==> src/rtl/pic_pkg.sv <==
// Shared definitions for the PIC command sequencer: state encoding, command-word
// bit positions and the init-sequence successor rules.
package pic_pkg;

    typedef enum logic [2:0] {
        IDLE      = 3'd0,
        WAIT_ICW2 = 3'd1,
        WAIT_ICW3 = 3'd2,
        WAIT_ICW4 = 3'd3,
        READY     = 3'd4
    } pic_state_e;

    localparam int ICW1_IC4_BIT  = 0;
    localparam int ICW1_SNGL_BIT = 1;
    localparam int ICW1_FLAG_BIT = 4;
    localparam int OCW_SEL_BIT   = 3;
    localparam int OCW3_RIS_BIT  = 0;
    localparam int OCW3_RR_BIT   = 1;
    localparam int OCW3_SMM_BIT  = 5;
    localparam int OCW3_ESMM_BIT = 6;

    // Cascade mode (SNGL=0) needs ICW3; IC4 decides whether ICW4 follows.
    function automatic pic_state_e next_after_icw2(input logic [7:0] icw1);
        if (!icw1[ICW1_SNGL_BIT]) begin
            return WAIT_ICW3;
        end else if (icw1[ICW1_IC4_BIT]) begin
            return WAIT_ICW4;
        end else begin
            return READY;
        end
    endfunction

    function automatic pic_state_e next_after_icw3(input logic [7:0] icw1);
        if (icw1[ICW1_IC4_BIT]) begin
            return WAIT_ICW4;
        end else begin
            return READY;
        end
    endfunction

endpackage

==> src/rtl/pic_wr_edge.sv <==
// Write-strobe falling-edge detector: one accept pulse per CS-qualified WR strobe.
// A strobe already low when reset releases is never accepted.
module pic_wr_edge (
    input  logic clk_i,
    input  logic reset_i,
    input  logic cs_n_i,
    input  logic wr_n_i,
    output logic accept_o
);

    logic wr_q;
    logic armed_q;

    // Track previous WR; arm only after WR has been seen high since reset.
    always_ff @(posedge clk_i) begin
        if (reset_i) begin
            wr_q    <= 1'b1;
            armed_q <= 1'b0;
        end else begin
            wr_q    <= wr_n_i;
            armed_q <= armed_q | wr_n_i;
        end
    end

    assign accept_o = armed_q & wr_q & ~wr_n_i & ~cs_n_i;

endmodule

==> src/rtl/pic_cmd_seq.sv <==
// PIC command-word sequencer: ICW1..ICW4 init sequence, OCW1..OCW3 capture in READY.
// Optional register readback is enabled by defining PIC_READBACK_EN.
module pic_cmd_seq
    import pic_pkg::*;
#(
    parameter int                  NUM_IRQ   = 8,
    parameter logic [NUM_IRQ-1:0]  IMR_RESET = '1
) (
    input  logic               clk,
    input  logic               reset,
    input  logic [7:0]         globalBus,
    input  logic               A0,
    input  logic               CS,
    input  logic               WR,
    input  logic               RD,
    input  logic [NUM_IRQ-1:0] irr,
    input  logic [NUM_IRQ-1:0] isr,
    output logic [7:0]         ICW1,
    output logic [7:0]         ICW2,
    output logic [7:0]         ICW3,
    output logic [7:0]         ICW4,
    output logic [7:0]         OCW2,
    output logic [7:0]         OCW3,
    output logic [NUM_IRQ-1:0] imr,
    output logic [2:0]         initState,
    output logic               initDone,
    output logic               readIsr,
    output logic               specialMask,
    output logic               ocw2Stb,
    output logic               icw1Stb,
    output logic [7:0]         dataOut,
    output logic               dataOutEn
);

    logic               accept_s;
    pic_state_e         state_q, state_d;
    logic [7:0]         icw1_q, icw1_d, icw2_q, icw2_d, icw3_q, icw3_d, icw4_q, icw4_d;
    logic [7:0]         ocw2_q, ocw2_d, ocw3_q, ocw3_d;
    logic [NUM_IRQ-1:0] imr_q, imr_d;
    logic               read_isr_q, read_isr_d, smask_q, smask_d;
    logic               ocw2_stb_q, ocw2_stb_d, icw1_stb_q, icw1_stb_d;

    pic_wr_edge u_wr_edge (
        .clk_i    (clk),
        .reset_i  (reset),
        .cs_n_i   (CS),
        .wr_n_i   (WR),
        .accept_o (accept_s)
    );

    // Decode an accepted write into next register contents and sequencer state.
    always_comb begin
        state_d    = state_q;
        icw1_d     = icw1_q;
        icw2_d     = icw2_q;
        icw3_d     = icw3_q;
        icw4_d     = icw4_q;
        ocw2_d     = ocw2_q;
        ocw3_d     = ocw3_q;
        imr_d      = imr_q;
        read_isr_d = read_isr_q;
        smask_d    = smask_q;
        ocw2_stb_d = 1'b0;
        icw1_stb_d = 1'b0;
        if (accept_s && !A0 && globalBus[ICW1_FLAG_BIT]) begin
            // ICW1 restarts initialisation from any state.
            state_d    = WAIT_ICW2;
            icw1_d     = globalBus;
            icw2_d     = 8'h00;
            icw3_d     = 8'h00;
            icw4_d     = 8'h00;
            ocw2_d     = 8'h00;
            ocw3_d     = 8'h00;
            imr_d      = '0;
            read_isr_d = 1'b0;
            smask_d    = 1'b0;
            icw1_stb_d = 1'b1;
        end else if (accept_s) begin
            case (state_q)
                IDLE: begin
                    state_d = state_q;
                end
                WAIT_ICW2: begin
                    if (A0) begin
                        icw2_d  = globalBus;
                        state_d = next_after_icw2(icw1_q);
                    end else begin
                        state_d = state_q;
                    end
                end
                WAIT_ICW3: begin
                    if (A0) begin
                        icw3_d  = globalBus;
                        state_d = next_after_icw3(icw1_q);
                    end else begin
                        state_d = state_q;
                    end
                end
                WAIT_ICW4: begin
                    if (A0) begin
                        icw4_d  = globalBus;
                        state_d = READY;
                    end else begin
                        state_d = state_q;
                    end
                end
                READY: begin
                    if (A0) begin
                        imr_d = globalBus[NUM_IRQ-1:0];
                    end else if (!globalBus[OCW_SEL_BIT]) begin
                        ocw2_d     = globalBus;
                        ocw2_stb_d = 1'b1;
                    end else begin
                        ocw3_d = globalBus;
                        if (globalBus[OCW3_RR_BIT]) begin
                            read_isr_d = globalBus[OCW3_RIS_BIT];
                        end else begin
                            read_isr_d = read_isr_q;
                        end
                        if (globalBus[OCW3_ESMM_BIT]) begin
                            smask_d = globalBus[OCW3_SMM_BIT];
                        end else begin
                            smask_d = smask_q;
                        end
                    end
                end
                default: begin
                    state_d = IDLE;
                end
            endcase
        end else begin
            state_d = state_q;
        end
    end

    // Sequencer state and command-word registers.
    always_ff @(posedge clk) begin
        if (reset) begin
            state_q    <= IDLE;
            icw1_q     <= 8'h00;
            icw2_q     <= 8'h00;
            icw3_q     <= 8'h00;
            icw4_q     <= 8'h00;
            ocw2_q     <= 8'h00;
            ocw3_q     <= 8'h00;
            imr_q      <= IMR_RESET;
            read_isr_q <= 1'b0;
            smask_q    <= 1'b0;
            ocw2_stb_q <= 1'b0;
            icw1_stb_q <= 1'b0;
        end else begin
            state_q    <= state_d;
            icw1_q     <= icw1_d;
            icw2_q     <= icw2_d;
            icw3_q     <= icw3_d;
            icw4_q     <= icw4_d;
            ocw2_q     <= ocw2_d;
            ocw3_q     <= ocw3_d;
            imr_q      <= imr_d;
            read_isr_q <= read_isr_d;
            smask_q    <= smask_d;
            ocw2_stb_q <= ocw2_stb_d;
            icw1_stb_q <= icw1_stb_d;
        end
    end

    assign ICW1        = icw1_q;
    assign ICW2        = icw2_q;
    assign ICW3        = icw3_q;
    assign ICW4        = icw4_q;
    assign OCW2        = ocw2_q;
    assign OCW3        = ocw3_q;
    assign imr         = imr_q;
    assign initState   = state_q;
    assign initDone    = (state_q == READY);
    assign readIsr     = read_isr_q;
    assign specialMask = smask_q;
    assign ocw2Stb     = ocw2_stb_q;
    assign icw1Stb     = icw1_stb_q;

`ifdef PIC_READBACK_EN
    logic       rd_sel_s;
    logic [7:0] dout_d;
    logic [7:0] dout_q;
    logic       dout_en_q;

    // Select readback source; a simultaneous write suppresses the read.
    always_comb begin
        dout_d   = 8'h00;
        rd_sel_s = !CS && !RD && WR;
        if (rd_sel_s) begin
            if (A0) begin
                dout_d[NUM_IRQ-1:0] = imr_q;
            end else if (read_isr_q) begin
                dout_d[NUM_IRQ-1:0] = isr;
            end else begin
                dout_d[NUM_IRQ-1:0] = irr;
            end
        end else begin
            dout_d = 8'h00;
        end
    end

    // Readback data and drive enable, one clock after the read is sampled.
    always_ff @(posedge clk) begin
        if (reset) begin
            dout_q    <= 8'h00;
            dout_en_q <= 1'b0;
        end else begin
            dout_q    <= dout_d;
            dout_en_q <= rd_sel_s;
        end
    end

    assign dataOut   = dout_q;
    assign dataOutEn = dout_en_q;
`else
    logic unused_rb;
    assign unused_rb = ^{irr, isr, RD};
    assign dataOut   = 8'h00;
    assign dataOutEn = 1'b0;
`endif

endmodule

==> config.mk <==
export PLATFORM = asap7
export DESIGN_NAME = pic_cmd_seq
export DESIGN_NICKNAME = d
export VERILOG_FILES = /design/src/rtl/pic_pkg.sv /design/src/rtl/pic_wr_edge.sv /design/src/rtl/pic_cmd_seq.sv
export SDC_FILE = /design/constraint.sdc
export NUM_CORES = 1
export LEC_CHECK = 0
export BUFFER_PORTS_ARGS = -buffer_cell BUFx4_ASAP7_75t_R
export CAP_MARGIN = 25
export CORE_UTILIZATION = 55
export CORNER = BC
export CTS_CLUSTER_SIZE = 30
export DETAILED_ROUTE_END_ITERATION = 10
export PLACE_DENSITY = 0.86
export SLEW_MARGIN = 25
export SYNTH_ARGS = -nofsm -noshare
export SYNTH_HDL_FRONTEND = slang
export SYNTH_SLANG_ARGS = --single-unit
==> constraint.sdc <==
# times in ps, capacitances in fF
create_clock -name clk -period 370 [get_ports clk]
set_input_delay 55.5 -clock clk [delete_from_list [all_inputs] [get_ports clk]]
set_output_delay 55.5 -clock clk [all_outputs]
set_load 10 [all_outputs]
==> results.cfg, run 1 <==
[layout]
multiInputGateArea_sq_um = 14.9
nets = 405
final_util_pct = 67.9
nFillCells = 388
drive_above_1_share_pct = 41.3
antennaDiodeCount = 0
seq_area_sq_um = 18.7
mostFrequentLayoutCells = 75 x BUFx4, 71 x INVx1, 64 x DFFHQNx1
final_common_cell = BUFx4
syn2layout_area_growth_pct = 21.4

[power_and_ir_drop]
internal_power_uw = 330
swShare_pct = 26.1
total_power_uw = 447
p_leak_nw = 31.7
seq_power_share_pct = 58.5
power.density_mw_per_mm2 = 9330
ir_drop_v = 0.00190
pwr-share-clk_pct = 34.3
net-switching-power_uw = 117
pwr-share-comb_pct = 7.2

[die]
ioPinCount = 103
core_sq_um = 70.5
die_h_um = 10.5
dieArea_sq_um = 110
start_util_pct = 56.0
die_w_um = 10.5
num_rows = 31

[placed_design]
hpwl_um = 525
gp_congestion = 0.527
portBuffers = 75
place_ws_ps = 104

[setup_path]
worstRegToRegCells = 5
critPathSlowestCell = OR4x1
crit_chain = OR4x1 > OR3x1 > BUFx3 > AND2x4 > OA211x2
start_kind = register
critical_path.max_stage_delay_ps = 45
crit_fanout = 44
endpoint_kind = register
r2r-start = u_wr_edge.armed_q
critical_path_arrival_ps = 279
crit_type = register to register
rrSetupSlack_ps = 135
crit_required_ps = 414
r2r-end = OCW2[2]

[clock_tree]
numCtsBuffers = 9
insertion_delay_ps = 44
clockBufferDepth = 2
ctsRootBufferMaster = BUFx2
postCtsSetupBuffers = 0
cts_num_sinks = 64
htreeDepth = 3
cts.clk_slew.worst_paths_ps = 24
cts_tree = done
cts_resized = 0
hold_buffers = 0

[grt]
gr-total-overflow = 0
grt_pass1_wl_mm = 1.20
grt_max_degree = 45
grt_use_total_pct = 8.63
first_global_vias = 2540

[worst_hold_path]
min_path_type = primary input to register
min_to = ICW1[4]
hold_path.startpoint = reset
whs_path_depth = 2

[route]
drt_iter0_drc = 76
first_pass_iters = 4
num_vias = 2695
postRouteAntennaNets = 0
wl_m3_um = 334
m2Wirelength_um = 290
drc_errors = 0
m4_wirelength_um = 84
vias_per_cell = 6.10
wl_per_cell_um = 1.68
wirelength_um = 742

[synth]
yosys_warnings = 1
synth_simple_gate_area_share_pct = 17.6
synth_compound_area_share_pct = 20.1
synth_fa_ha_area_share_pct = 0
synth_cell_types = 23
yosysSeqAreaShare_pct = 47.3
synth_xor_area_share_pct = 0
avgSynthCellArea_sq_um = 0.128
synth_seq_cells = 64
synth_comb_area_leader = compound AO/OA/AOI/OAI gates
synth_cells = 309
syn_area_sq_um = 39.5

[timing]
layout_setup_ws_ps = 135
period_share_pct = 63.5
rsz0062_at_grt = false
fmax_mhz = 4260
tns_ps = 0
drv_slew = 0
fin_worst_skew_ps = 3.38
slew_headroom_pct = 64.8
hold_viol = 0
fin_crit_ps = 235
finalSetupViolCount = 0
tightest_slew_ps = 113
whs_ps = 25.8

[outcome]
status = finished clean

[job]
maxCapViolCount = 0
[per-stage QoR]
step                instances  cell area (sq um)
floorplan                 318               39.8
global placement          426               46.6
global route              442               47.9
CTS                       442               47.9
detailed placement        426               46.6
finish                    442               47.9
[area by class of cell]
cell class	instances	share of cell area (%)
clock buffer	14	2.40
clock inverter	2	0.304
timing repair buffer	76	16.2
multi-input combinational	143	31.0
tie	10	0.913
inverter	71	6.48
sequential	64	39.0
tap	62	3.77
[state kept, by name, summed over array words and instances, names as in the netlist]
register and count:
imr 8, ICW4 8, u_wr_edge.armed_q 1, ICW2 8, ocw2Stb 1, ICW3 8, icw1Stb 1, ICW1 8
initState 3, OCW2 7, OCW3 8, specialMask 1, readIsr 1, u_wr_edge.wr_q 1
[per-layer routing]
layer  track usage [%]  vias up  part of all wire, %
M7                   0        -                    0
M6                   0        0                    0
M5                3.86        0                  4.3
M4                3.89       50                   11
M3                15.4      180                   45
M2                19.5     1359                   39
M1                   -     1106                    -
[logic make-up (layout without fill, tap and decap cells)]
group,count (synthesis),in the layout
other cells,1,10
compound gates,66,66
flops,64,64
simple gates,77,77
buf+inv,101,163
[synthesized netlist by cell type]
library cell / n / area, sq um
OA21x2: 7 / 0.714
AOI21x1: 3 / 0.350
BUFx2: 19 / 1.39
AND4x1: 1 / 0.102
OR4x1: 5 / 0.510
AND2x2: 7 / 0.612
AOI221x1: 1 / 0.204
OAI21x1: 3 / 0.350
INVx1: 71 / 3.11
NAND2x1: 40 / 3.50
NOR2x1: 5 / 0.437
BUFx3: 3 / 0.262
OR2x2: 6 / 0.525
OR5x1: 2 / 0.233
AND3x1: 6 / 0.525
DFFHQNx1: 64 / 18.7
AO221x1: 8 / 1.17
TIELOx1: 1 / 0.0437
BUFx4f: 1 / 0.117
OR3x1: 4 / 0.350
OA211x2: 44 / 5.13
AND2x4: 1 / 0.146
BUFx6f: 7 / 1.02
[critical path, delay by kind of cell, from the launching register on]
| kind | cells | cell delay (ps) |
|---|---|---|
| simple gates | 3 | 103 |
| compound gates | 1 | 44 |
| flops | 1 | 40 |
| buf+inv | 1 | 25 |
[power by group through the flow]
stage	logic, mW	clock network [mW]	registers, mW
CTS	0.0322	0.154	0.261
finish	0.0321	0.153	0.261
global route	0.0333	0.161	0.262
global placement	0.0319	0	0.272
floorplan	0.0260	0	0.272
detailed placement	0.0321	0	0.272
[worst max path at each step]
| stage | to | startpoint | cells after the start | slack (ps) |
|---|---|---|---|---|
| global placement | ICW3[5] | WR | 6 | 107 |
| finish | OCW2[2] | u_wr_edge.armed_q | 5 | 135 |
| detailed placement | OCW3[5] | WR | 6 | 104 |
| floorplan | ICW3[4] | initState[0] | 7 | 157 |
| CTS | initDone | initState[1] | 3 | 134 |
| global route | initDone | initState[1] | 3 | 125 |
No activity file was read; power rests on OpenSTA's default activity.
==> run 2: changes to the inputs <==
--- a/config.mk
+++ b/config.mk
@@ -7,11 +7,11 @@
 export LEC_CHECK = 0
 export BUFFER_PORTS_ARGS = -buffer_cell BUFx4_ASAP7_75t_R
 export CAP_MARGIN = 25
-export CORE_UTILIZATION = 55
+export CORE_UTILIZATION = 51
 export CORNER = BC
 export CTS_CLUSTER_SIZE = 30
 export DETAILED_ROUTE_END_ITERATION = 10
-export PLACE_DENSITY = 0.86
+export PLACE_DENSITY = 0.81
 export SLEW_MARGIN = 25
 export SYNTH_ARGS = -nofsm -noshare
 export SYNTH_HDL_FRONTEND = slang
==> constraint.sdc (replaced) <==
# times in ps, capacitances in fF
create_clock -name clk -period 220 [get_ports clk]
set_input_delay 33 -clock clk [delete_from_list [all_inputs] [get_ports clk]]
set_output_delay 33 -clock clk [all_outputs]
set_load 10 [all_outputs]
==> run 2 against run 1 <==
Compared with the run above:
- sequential power up 69%
- setup slack worse by 110 ps
- worst hold slack worse by 23 ps
- non-clock buffer count rose by 9
- clock power is 87% higher
- largest power group unchanged
- sequential cell count is the same
- critical path type is now register to output pin
- highest routed layer unchanged
- critical path depth fell by 2
- cell count is 2.3% higher
- clock skew is 0.47 ps higher
==> results.cfg, run 2 (synthesis results as in run 1) <==
[setup_path]
critPathSlowestCell = DFFHQNx1
cpLargestDelayFamily = buffers and inverters
worstRegToRegCells = 6
crit_type = register to output pin
crit_required_ps = 187
critical_path_arrival_ps = 162
crit_fanout = 7
crit_chain = BUFx3 > INVx1 > BUFx4
endpoint_kind = output pin
path_buf_inv = 3
start_kind = register
r2r-end = ICW2[7]
critical_path.max_stage_delay_ps = 54
rrSetupSlack_ps = 30
r2r-start = u_wr_edge.armed_q

[grt]
grt_pass1_wl_mm = 1.18
first_global_vias = 2625
gr-total-overflow = 0
grt_max_degree = 45
grt_use_total_pct = 8.14

[layout]
final_common_cell = BUFx4
final_util_pct = 64.9
fin_area_sq_um = 49.0
drive_above_1_share_pct = 42.5
antennaDiodeCount = 0
nFillCells = 425
syn2layout_area_growth_pct = 24.3
nets = 414
mostFrequentLayoutCells = 75 x BUFx4, 71 x INVx1, 64 x DFFHQNx1

[worst_hold_path]
min_path_type = primary input to register
min_to = ICW1[4]
hold_path.startpoint = reset
whs_path_depth = 2

[clock_tree]
cts_tree = done
clockBufferDepth = 2
cts.clk_slew.worst_paths_ps = 24
cts_resized = 0
ctsRootBufferMaster = BUFx2
numCtsBuffers = 9
insertion_delay_ps = 45
cts_num_sinks = 64
htreeDepth = 3
postCtsSetupBuffers = 0
hold_buffers = 0

[die]
dieArea_sq_um = 117
die_w_um = 10.8
num_rows = 32
core_sq_um = 75.6
ioPinCount = 103
die_h_um = 10.8
start_util_pct = 52.2

[timing]
slew_headroom_pct = 83.9
whs_ps = 3.03
period_share_pct = 88.7
fmax_mhz = 5120
finalSetupViolCount = 0
rsz0062_at_grt = false
hold_viol = 0
fin_worst_skew_ps = 3.85
drv_slew = 0
tightest_slew_ps = 51.7
fin_crit_ps = 195
tns_ps = 0

[power_and_ir_drop]
p_leak_nw = 33.7
ir_drop_v = 0.00358
power.density_mw_per_mm2 = 15900

[route]
drt_iter0_drc = 83
wl_per_cell_um = 1.66
wirelength_um = 751
vias_per_cell = 6.19
num_vias = 2800
postRouteAntennaNets = 0
first_pass_iters = 3
drc_errors = 0

[outcome]
status = finished clean

[job]
maxCapViolCount = 0

[placed_design]
hpwl_um = 539
gp_congestion = 0.520
portBuffers = 75
placed_area_sq_um = 47.6
## run 2: cell types whose count changed in the layout (fill, tap and decap cells not counted)
cell / delta
BUFx4f: -3
BUFx3: +6
BUFx6f: +3
BUFx12: +2
## run 2: worst max path at each step
stage | slack [ps] | from | endpoint | cells past startpoint
floorplan | 7 | initState[0] | ICW3[4] | 7
global placement | 14 | WR | imr[2] | 6
detailed placement | 12 | WR | imr[0] | 6
CTS | 25 | initState[2] | initState[2] | 3
global route | 19 | initState[2] | initState[2] | 3
finish | 25 | initState[2] | initState[2] | 3
## run 2: metal layers
metal	track usage [%]	up-vias	wire length (um)
M1	-	1123	-
M2	18.4	1459	283
M3	14.3	177	331
M4	4.24	41	103
M5	3.33	0	32
M6	0	0	0
M7	0	-	0
## run 2: cell type report
cell class,count,area (sq um),area share [%]
inverters,71,3.11,6.33
multi-input cells,143,14.9,30.3
tie cells,10,0.437,0.892
clock inverters,2,0.146,0.297
clock buffers,13,1.27,2.59
repair buffers,85,8.70,17.7
well taps,64,1.87,3.80
flip-flops and latches,64,18.7,38.0
## run 2: report_power, final
group | switching, mW | total, mW | internal (mW)
Sequential | 0.00145 | 0.440 | 0.438
Combinational | 0.0402 | 0.0547 | 0.0146
Clock | 0.155 | 0.286 | 0.131
## run 2: worst reg2reg max path, stage by stage, from the launching register on
cell	delay, ps
DFFHQNx1	41
OR4x1	37
BUFx3	23
OR4x1	29
BUFx6f	19
NAND2x1	12
OA211x2	20
## run 2: stage by stage
| step | setup slack, ps | power, mW | instances |
|---|---|---|---|
| 2_1_floorplan | 7.33 | 0.501 | 318 |
| 4_1_cts | 24.9 | 0.782 | 452 |
| 3_3_place_gp | 14.0 | 0.512 | 437 |
| 5_1_grt | 19.2 | 0.797 | 452 |
| 6_report | 24.9 | 0.780 | 452 |
| 3_5_place_dp | 12.0 | 0.513 | 437 |
==> run 3: changes to the inputs <==
--- a/config.mk
+++ b/config.mk
@@ -6,12 +6,13 @@
 export NUM_CORES = 1
 export LEC_CHECK = 0
 export BUFFER_PORTS_ARGS = -buffer_cell BUFx4_ASAP7_75t_R
-export CAP_MARGIN = 25
-export CORE_UTILIZATION = 51
+export CAP_MARGIN = 20
+export CORE_UTILIZATION = 40
 export CORNER = BC
 export CTS_CLUSTER_SIZE = 30
 export DETAILED_ROUTE_END_ITERATION = 10
-export PLACE_DENSITY = 0.81
+export GPL_ROUTABILITY_DRIVEN = 1
+export PLACE_DENSITY = 0.66
 export SLEW_MARGIN = 25
 export SYNTH_ARGS = -nofsm -noshare
 export SYNTH_HDL_FRONTEND = slang
==> run 3 against run 2 <==
Compared with the run above:
- worst hold slack worse by 0.94 ps
- largest cell class unchanged
- sequential share of layout area down 0.85 points
- clock-buffer cell count up 2
- setup slack better by 2.1 ps
- clock power up 50%
- fmax up 1.1%
- highest routed layer unchanged
- via count down 0.75%
- cell area up 2.3%
==> results.cfg, run 3 (synthesis results as in run 1) <==
[outcome]
status = finished clean

[timing]
drv_slew = 0
finalSetupViolCount = 0
tightest_slew_ps = 59.4
tns_ps = 0
hold_viol = 0
fin_worst_skew_ps = 3.75
slew_headroom_pct = 81.4
layout_setup_ws_ps = 27.0
period_share_pct = 87.7
whs_ps = 2.09
fmax_mhz = 5180
rsz0062_at_grt = false
fin_crit_ps = 193

[setup_path]
crit_chain = BUFx3 > INVx1 > BUFx4
rrSetupSlack_ps = 28
critPathSlowestCell = DFFHQNx1
cp-startpoint = initState[2]
crit_type = register to output pin
path_buf_inv = 3
r2r-start = u_wr_edge.armed_q
worstRegToRegCells = 6
endpoint_kind = output pin
crit_required_ps = 187
crit_fanout = 8
cp.depth = 3
critical_path_arrival_ps = 160
cp-endpoint = initState[2]
cpLargestDelayFamily = buffers and inverters
r2r-end = ICW2[5]
start_kind = register
critical_path.max_stage_delay_ps = 51

[clock_tree]
cts_resized = 0
cts_tree = done
cts.clk_slew.worst_paths_ps = 26
htreeDepth = 3
hold_buffers = 0
clockBufferDepth = 2
insertion_delay_ps = 45
postCtsSetupBuffers = 0
numCtsBuffers = 9
cts_num_sinks = 64
ctsRootBufferMaster = BUFx2

[layout]
mostFrequentLayoutCells = 75 x BUFx4, 71 x INVx1, 64 x DFFHQNx1
drive_above_1_share_pct = 42.7
syn2layout_area_growth_pct = 27.2
nets = 414
antennaDiodeCount = 0
final_common_cell = BUFx4
fin_area_sq_um = 50.2

[grt]
grt_use_total_pct = 6.95
grt_max_degree = 45
grt_pass1_wl_mm = 1.24
gr-total-overflow = 0
first_global_vias = 2631

[die]
core_sq_um = 96.1
dieArea_sq_um = 142
num_rows = 36
die_h_um = 11.9
start_util_pct = 41.1
die_w_um = 11.9
ioPinCount = 103

[job]
maxCapViolCount = 0

[worst_hold_path]
min_path_type = primary input to register
hold_path.startpoint = reset

[power_and_ir_drop]
ir_drop_v = 0.00671
power.density_mw_per_mm2 = 18400
p_leak_nw = 34.7
total_power_uw = 923

[route]
wl_m3_um = 336
m4_wirelength_um = 101
num_vias = 2779
vias_per_cell = 6.03
first_pass_iters = 4
drc_errors = 0
drt_iter0_drc = 126
postRouteAntennaNets = 0
wirelength_um = 784
m2Wirelength_um = 305
wl_per_cell_um = 1.70

[placed_design]
place_ws_ps = 11.5
placed_area_sq_um = 47.9
portBuffers = 75
hpwl_um = 548
gp_congestion = 0.535
[run 3: cell count changes in the layout (fill, tap and decap cells not counted)]
cell	previous run	this run
BUFx24	0	2
BUFx2	11	9
INVx3	2	1
BUFx4f	0	2
[run 3: layer usage]
layer  global-route usage [%]  part of all wire (%)  up-vias
M7                          0                     0        -
M6                          0                     0        0
M5                       2.83                   5.1        0
M4                       3.45                    13       52
M3                       12.0                    43      168
M2                       16.1                    39     1435
M1                          -                     -     1124
[run 3: worst min path at each step]
stage	depth (start not counted)	slack (ps)	to
after CTS	2	1	ICW1[4]
after detailed placement	1	37	ICW1[4]
final	2	2	ICW1[4]
after global placement	1	36	ICW1[4]
after global routing	2	0.2	ICW1[4]
after floorplan	1	35	ICW1[4]
[run 3: per-stage QoR]
| step | instances | utilization (%) |
|---|---|---|
| finish | 461 | 52.2 |
| CTS | 461 | 52.2 |
| global route | 461 | 52.2 |
| floorplan | 318 | - |
| global placement | 445 | 49.8 |
| detailed placement | 445 | 49.8 |
[run 3: power by group]
| part | leakage, nW | total (mW) | internal, mW | switching [mW] |
|---|---|---|---|---|
| registers | 10.2 | 0.440 | 0.438 | 0.00143 |
| logic | 22.5 | 0.0551 | 0.0146 | 0.0405 |
| clock network | 1.98 | 0.428 | 0.260 | 0.168 |
[run 3: final cells by class]
type,instances,area [sq um]
Fill cell,523,45.9
Timing Repair Buffer,85,8.70
Clock buffer,15,2.23
Clock inverter,1,0.0729
Tie cell,10,0.437
Multi-Input combinational cell,143,14.9
Inverter,71,3.11
Tap cell,72,2.10
Sequential cell,64,18.7
